**config.mk**
```make
export PLATFORM = ihp-sg13g2
export DESIGN_NAME = pipe_hazard_ctrl
export DESIGN_NICKNAME = d
export VERILOG_FILES = /design/src/rtl/pipe_ctrl_pkg.sv /design/src/rtl/pipe_hazard_ctrl_hazard_detect.sv /design/src/rtl/pipe_hazard_ctrl.sv
export SDC_FILE = /design/constraint.sdc
export NUM_CORES = 1
export LEC_CHECK = 0
export ABC_AREA = 1
export BUFFER_PORTS_ARGS = -buffer_cell sg13g2_buf_2
export CORE_UTILIZATION = 30
export CTS_CLUSTER_SIZE = 7
export DETAILED_ROUTE_END_ITERATION = 8
export MAX_ROUTING_LAYER = Metal4
export PLACE_DENSITY_LB_ADDON = 0.05
export SETUP_SLACK_MARGIN = 0.2
export SLEW_MARGIN = 20
export SYNTH_ARGS = -nofsm -noshare
export SYNTH_HDL_FRONTEND = slang
export SYNTH_SLANG_ARGS = --single-unit
export TNS_END_PERCENT = 10
```
**constraint.sdc**
```tcl
create_clock -name clk -period 3.3 [get_ports clk]
set_input_delay 0.165 -clock clk [delete_from_list [all_inputs] [get_ports clk]]
set_output_delay 0.165 -clock clk [all_outputs]
set_load 0.01 [all_outputs]
```
**src/rtl/pipe_ctrl_pkg.sv**
```systemverilog
// Shared types and defaults for the pipeline hazard controller.
// Holds the controller state encoding, the output bundle and register-index width.
package pipe_ctrl_pkg;

   localparam int REG_IDX_W       = 5;
   localparam int MC_TIMEOUT_DEF  = 255;
   localparam int STALL_CNT_W_DEF = 16;
   localparam int WDOG_W          = 8;

   typedef enum logic [1:0] {
      RUN     = 2'd0,
      MC_WAIT = 2'd1,
      MC_ERR  = 2'd2
   } ctrlState_t;

   typedef struct packed {
      logic pcWrite;
      logic ifIdWrite;
      logic ifIdFlush;
      logic idExBubble;
      logic idExHold;
   } ctrlOut_t;

   // Free-running pipeline: fetch advances, nothing is squashed or held.
   function automatic ctrlOut_t defaultOut();
      ctrlOut_t o;
      o.pcWrite    = 1'b1;
      o.ifIdWrite  = 1'b1;
      o.ifIdFlush  = 1'b0;
      o.idExBubble = 1'b0;
      o.idExHold   = 1'b0;
      return o;
   endfunction

endpackage

```
**src/rtl/pipe_hazard_ctrl_hazard_detect.sv**
```systemverilog
// Combinational load-use detector: an EX-stage load whose destination feeds
// an operand the ID-stage instruction actually reads.
module hazard_detect
   import pipe_ctrl_pkg::*;
(
   input  logic [REG_IDX_W-1:0] RegRs_ID,
   input  logic [REG_IDX_W-1:0] RegRt_ID,
   input  logic                 use_rt_ID,
   input  logic                 MemRead_EX,
   input  logic                 RegWrite_EX,
   input  logic [REG_IDX_W-1:0] DestReg_EX,
   output logic                 loadUse
);

   logic destLive;
   logic rsMatch;
   logic rtMatch;

   // Register zero is hard-wired, so a load targeting it never creates a dependency.
   assign destLive = MemRead_EX && RegWrite_EX && (DestReg_EX != '0);
   assign rsMatch  = (DestReg_EX == RegRs_ID);
   assign rtMatch  = use_rt_ID && (DestReg_EX == RegRt_ID);
   assign loadUse  = destLive && (rsMatch || rtMatch);

endmodule

```
**src/rtl/pipe_hazard_ctrl.sv**
```systemverilog
// Pipeline hazard controller: load-use stall, branch flush and a watchdog-guarded
// freeze while a multi-cycle unit (AES core) computes; counts stalled cycles.
module pipe_hazard_ctrl
   import pipe_ctrl_pkg::*;
#(
   parameter int MC_TIMEOUT  = MC_TIMEOUT_DEF,
   parameter int STALL_CNT_W = STALL_CNT_W_DEF
) (
   input  logic                   clk,
   input  logic                   rst,
   input  logic [REG_IDX_W-1:0]   RegRs_ID,
   input  logic [REG_IDX_W-1:0]   RegRt_ID,
   input  logic                   use_rt_ID,
   input  logic                   MemRead_EX,
   input  logic                   RegWrite_EX,
   input  logic [REG_IDX_W-1:0]   DestReg_EX,
   input  logic                   branch_taken_ID,
   input  logic                   mc_start_EX,
   input  logic                   mc_done,
   input  logic                   err_clr,
   output logic                   pc_write,
   output logic                   if_id_write,
   output logic                   if_id_flush,
   output logic                   id_ex_bubble,
   output logic                   id_ex_hold,
   output logic                   mc_timeout,
   output logic [STALL_CNT_W-1:0] stall_cycles
);

   localparam logic [WDOG_W-1:0] TIMEOUT_VAL = WDOG_W'(MC_TIMEOUT);

   ctrlState_t        state;
   logic [WDOG_W-1:0] watchdog;
   logic              loadUse;
   logic              wdExpired;
   logic              enterErr;
   ctrlOut_t          ctrl;

   hazard_detect uHazard (
      .RegRs_ID    (RegRs_ID),
      .RegRt_ID    (RegRt_ID),
      .use_rt_ID   (use_rt_ID),
      .MemRead_EX  (MemRead_EX),
      .RegWrite_EX (RegWrite_EX),
      .DestReg_EX  (DestReg_EX),
      .loadUse     (loadUse)
   );

   assign wdExpired = (watchdog == TIMEOUT_VAL);
   assign enterErr  = (state == MC_WAIT) && !mc_done && wdExpired;

   // Outputs react in the same cycle as the hazard, so they decode the
   // registered state together with the live ID/EX inputs.
   always_comb begin
      // NOTE: assign every field a default first so no path leaves ctrl unassigned (no latch).
      ctrl = defaultOut();
      unique case (state)
         RUN: begin
            if (loadUse) begin
               ctrl.pcWrite    = 1'b0;
               ctrl.ifIdWrite  = 1'b0;
               ctrl.idExBubble = 1'b1;
            end else if (branch_taken_ID) begin
               ctrl.ifIdFlush  = 1'b1;
            end
         end
         MC_WAIT: begin
            ctrl.pcWrite   = 1'b0;
            ctrl.ifIdWrite = 1'b0;
            ctrl.idExHold  = 1'b1;
         end
         MC_ERR: ctrl = defaultOut();
         default: ctrl = defaultOut();
      endcase
   end

   assign pc_write     = ctrl.pcWrite;
   assign if_id_write  = ctrl.ifIdWrite;
   assign if_id_flush  = ctrl.ifIdFlush;
   assign id_ex_bubble = ctrl.idExBubble;
   assign id_ex_hold   = ctrl.idExHold;

   always_ff @(posedge clk or negedge rst) begin
      // NOTE: sequential state uses non-blocking assignments so every register samples pre-edge values.
      if (!rst) begin
         state    <= RUN;
         watchdog <= '0;
      end else begin
         unique case (state)
            RUN: begin
               if (mc_start_EX) begin
                  state    <= MC_WAIT;
                  watchdog <= '0;
               end
            end
            MC_WAIT: begin
               watchdog <= watchdog + 1'b1;
               if (mc_done) begin
                  state <= RUN;
               end else if (wdExpired) begin
                  state <= MC_ERR;
               end
            end
            MC_ERR:  state <= RUN;
            default: state <= RUN;
         endcase
      end
   end

   // Flag is raised on the edge into MC_ERR and held through it, so a clear
   // arriving on either of those cycles loses to the set.
   always_ff @(posedge clk or negedge rst) begin
      if (!rst) begin
         mc_timeout <= 1'b0;
      end else if (enterErr || (state == MC_ERR)) begin
         mc_timeout <= 1'b1;
      end else if (err_clr) begin
         mc_timeout <= 1'b0;
      end
   end

   always_ff @(posedge clk or negedge rst) begin
      if (!rst) begin
         stall_cycles <= '0;
      end else if (!ctrl.pcWrite && (stall_cycles != '1)) begin
         stall_cycles <= stall_cycles + 1'b1;
      end
   end

endmodule

```
# After elaboration in Yosys (flattened, before gate mapping)
# Index checks and enable logic that the tools add are counted.
# classes
eq_ne,8
reduce_logical,17
mux,15
n_addsub,2
# op_table
op,n
"adder 16 x 1 -> 16 bit, second input constant",1
"inequality test 16 bit, second input constant",1
case mux 8 bit (2 select lines),1
== test 5 bit,2
2-to-1 mux 2 bit,5
"adder 8 x 1 -> 8 bit, second input constant",1
"== test 8 bit, second input constant",1
2-to-1 mux 8 bit,1
case mux 2 bit (2 select lines),2
logical AND 1 bit,7
2-to-1 mux 1 bit,6
nonzero test 5 bit,1
AND reduction 2 bit,2
nonzero test 2 bit,2
"inequality test 3 bit, second input constant",1
"== test 2 x 1 -> 1 bit, second input constant",1
"== test 2 bit, second input constant",1
logical NOT 1 bit,2
logical NOT 2 bit,1
logical OR 1 bit,2
"inequality test 2 bit, second input constant",1
# word_totals
ff_bits,27
wordCells,46
out_inout_bits,22
inputBits,24

# Logic depth before layout (Yosys ltp)
# depth
word_depth,8
ltp_mapped,13

# Cells and area by module
# From an unflattened synthesis, not the netlist that was laid out.
# unflattened
cells_unflattened,206
area_unflattened_um2,2923.0
# modules_own_cells
mod,instances,area_per_inst_um2,cells_per_inst
pipe_hazard_ctrl,1,2571.0,169
hazard_detect,1,352.0,37

# Worst setup path after synthesis
# OpenSTA, ideal clock, no wires.
# synth_path
path_type,register to register
startpoint,register stall_cycles[0]
endpoint,register stall_cycles[10]
path_slack_ns,1.751
path_buffers,2
path_stages_with_launch,13
setup_ns,0.118
t_arrival_ns,1.430
path_cell_list,dfrbpq_1 > nand2_2 > nor3_2 > nand4_1 > nor3_2 > nand4_1 > nor3_2 > nand3_1 > buf_4 > nand2_2 > buf_8 > nand2_1 > nand2_1
# synth_between
elab_chain_len,2
elab_cells_between_ends,3
classes_between,add/sub (1); eq/ne (1); reduce/logical (1)
# synth_rtl
element,line_no,text
from (decl),pipe_hazard_ctrl.sv:27,output logic [STALL_CNT_W-1:0] stall_cycles
from (signal assigned),pipe_hazard_ctrl.sv:126,stall_cycles <= stall_cycles + 1'b1;
branches (longest 2 deep; another with adder 16 x 1 -> 16 bit),-,
# Parallel ways; which one is timed is not known.
# A chain may end at the register's enable or synchronous reset.

# Final worst setup path
# layout_path
startpoint,register stall_cycles[0]
endpoint,register stall_cycles[8]
# Same word-level chain as after synthesis.

==> summary.md <==
| Metric | Value |
|---|---|
| Status | finished, final reports clean |
| Cells along the critical path | nand2_2, nor3_2, nand4_1, nor3_2, nand4_1, nor3_2, nand3_1, nand2_2, buf_1, buf_1, nand2_1, nand2_1 |
| Worst hold slack | 0.122 ns |
| FF+latch count, synth | 27 |
| Fin nets | 275 |
| Max-capacitance violation count | 0 |
| Setup Crit Path Kind | register to register |
| Crit. End Element | register |
| Final min period | 2.10 ns |
| Routed WL | 5.45 mm |
| R2r startpoint | stall_cycles[0] |
| CTS tree | done |
| DR vias | 1353 |
| Num CTS Buffers | 5 |
| CTS H-tree lvls | 2 |
| Clock root buffer master | buf_4 |
| Most common cell after layout, fill and taps aside | buf_2 |
| Clock latency on the worst-skew pair | 0.20 ns |
| Clock share of power | 13.8% |
| Switch share | 26.7% |
| ANT nets after route | 0 |
| Worst Tran Pin Value | 0.327 ns |
| FP Rows | 25 |
| Post-cts sizing count | 0 |
| Commonest non-fill, non-tap cells in the layout | 45 x buf_2, 40 x nand2_1, 27 x dfrbpq_1 |
| # setup viols final | 0 |
| Full die area | 17500 µm² |
| Gpl congestion | 0.569 |
| Simple-gate share of the synthesized area | 30.7% |
| Largest net degree at the start of global routing | 9 |
| Hold buffer count at cts | 0 |
| Die height | 132 µm |
| Area grow syn2layout | 16.9% |
| Sequential share of power | 60.0% |
| Combinational fraction of design power | 26.2% |
| Hold Startpoint | mc_start_EX |
| Critical Path AT | 2.18 ns |
| Number of global-route vias before repair | 1463 |
| RSZ-0062 raised after global routing | no |
| Share of cells above drive strength 1 | 22.0% |
| Die X | 132 µm |
| Post-Syn Area per Cell | 14.4 µm² |
| Achievable Freq | 477 MHz |
| Post-synthesis xor/xnor area fraction | 9.23% |
| Hpwl dp | 4.34 mm |
| PwrDens | 281 nW/µm² |
| Starting Density | 31.0% |
| Multiplexer share of the synthesized area | 0% |
| Int Pwr | 680 µW |
| CP Max Fanout | 6 |
| Slowest cell delay on critical path | 0.26 ns |
| Initial antenna violation count | 0 |
| Largest family of logic cells by synthesized area | simple AND/OR/NAND/NOR gates |
| Grt ovf | 0 |
| Critical path's top delay family | simple AND/OR/NAND/NOR gates |
| Post-Syn Area | 2830 µm² |
| 1st-pass router iterations | 3 |
| Slew Viols, Final | 0 |
| Well Taps | 0 |
| Remaining DRCs | 0 |
| Fin cells | 250 |
| Fillcell total | 600 |
| VDD IR max | 3050 µV |
| Fin crit share | 63.5% |
| Inserted Diodes | 0 |
| 1st-iter DRT viols | 70 |
| CP dominant cell by count | nor3_2 |
| Crit path launch type | register |
| Pleak | 0.375 µW |
| Post-Synthesis Cells | 196 |
| Clock Tree Buf Depth | 2 |
| Final Total Pwr | 929 µW |
| Worst clock skew | 0.00268 ns |
| Clock sinks | 27 |
| Slew Limit Headroom | 87.0% |
| Min-Delay Path Class | input pin to register |
| Sequential element share of the synthesized area | 46.7% |
| Flop2flop setup slack | 1.20 ns |
| Max-fanout violation count | 0 |
| Worst path required time | 3.38 ns |
| Post-synthesis compound-gate area fraction | 6.15% |
| Std-Cell Core Area | 9120 µm² |
| IO Port Bufs | 45 |
| Dpl cells | 244 |
| Synth cell types | 24 |
| P_sw | 248 µW |
| I/O pin cnt | 46 |
| CP max-delay cell | nand4_1 |
| Hold EP | watchdog[1] |
| Post-CTS setup buffers | 0 |
| DR WL/cell | 21.8 µm |
| WHS Path Cells | 2 |
| First-pass GRT wire length | 8.78 mm |
| Final hold vios | 0 |
| Reg2Reg Depth | 12 |
| Routed vias/inst | 5.41 |
| Clk slew on worst S/H paths | 0.05 ns |
| Setup TNS | 0 ns |
| RR Endpoint | stall_cycles[8] |
| All-Layer GR Usage | 6.28% |
| Yosys warnings | 1 |
| CP Buf/Inv Count | 2 |
| Syn Nets | 220 |
-- stage by stage --
| stage | util [%] | instance area (µm²) | setup WS (ns) |
|---|---|---|---|
| floorplan | - | 2830 | 1.75 |
| global placement | 35.4 | 3230 | 1.32 |
| detailed placement | 35.4 | 3230 | 1.20 |
| CTS | 36.3 | 3310 | 1.16 |
| global route | 36.3 | 3310 | 0.911 |
| finish | 36.3 | 3310 | 1.20 |
-- synth_stat cells --
cell type,instances,area (µm²)
and4_1,1,14.5
a22oi_1,1,10.8
nand2_2,2,21.8
dfrbpq_1,27,1320
a21oi_1,9,81.6
buf_4,2,29.0
nor2b_1,6,54.4
nand2b_1,1,9.07
xor2_1,6,87.1
a21o_1,1,12.7
buf_1,2,14.5
inv_1,25,136
nor3_2,3,49.0
o21ai_1,6,54.4
a221oi_1,1,14.5
nand4_1,5,54.4
xnor2_1,12,174
nand3_1,17,154
nand3b_1,1,12.7
or4_1,1,14.5
nor3_1,3,27.2
nand2_1,40,290
buf_8,1,23.6
nor2_1,23,167
-- power by group through the flow --
| stage | combinational, µW | sequential (µW) | clock [µW] |
|---|---|---|---|
| after global placement | 253 | 565 | 0 |
| after global routing | 283 | 564 | 146 |
| final | 243 | 558 | 128 |
| after floorplan | 160 | 565 | 0 |
| after CTS | 252 | 559 | 135 |
| after detailed placement | 251 | 565 | 0 |
-- flip-flops by register name, summed over array words and instances, names as in the netlist --
signal,cells
stall_cycles,16
watchdog,8
state,2
mc_timeout,1
-- routing by layer --
metal | vias to the layer above | wire, µm | share of wire, % | global-route usage, %
Metal5 | - | 0 | 0 | -
Metal2 | 591 | 2860 | 52 | 10.6
Metal1 | 760 | - | - | -
Metal3 | 2 | 2580 | 47 | 7.72
Metal4 | 0 | 14 | 0.26 | 0
-- worst max path at each step --
stage | slack, ns | start | to | depth (start not counted)
2_1_floorplan | 1.75 | stall_cycles[0] | stall_cycles[10] | 12
3_3_place_gp | 1.32 | stall_cycles[0] | stall_cycles[6] | 12
3_5_place_dp | 1.20 | stall_cycles[0] | stall_cycles[6] | 12
4_1_cts | 1.16 | stall_cycles[0] | stall_cycles[6] | 12
5_1_grt | 0.91 | stall_cycles[0] | stall_cycles[5] | 12
6_report | 1.20 | stall_cycles[0] | stall_cycles[8] | 12
-- cell type report --
| type | instances | area (µm²) | share of cell area (%) |
|---|---|---|---|
| sequential | 27 | 1320 | 40.0 |
| clock inverter | 1 | 5.44 | 0.165 |
| inverter | 25 | 136 | 4.11 |
| multi-input combinational | 139 | 1300 | 39.4 |
| clock buffer | 5 | 72.6 | 2.19 |
| timing repair buffer | 53 | 466 | 14.1 |
-- kinds of logic after synthesis --
| family | Yosys count |
|---|---|
| AO/OA/AOI/OAI | 18 |
| AND/OR/NAND/NOR | 103 |
| buffers and inverters | 30 |
| flip-flops | 27 |
| XOR/XNOR | 18 |
(Power assumes the default switching activity.)
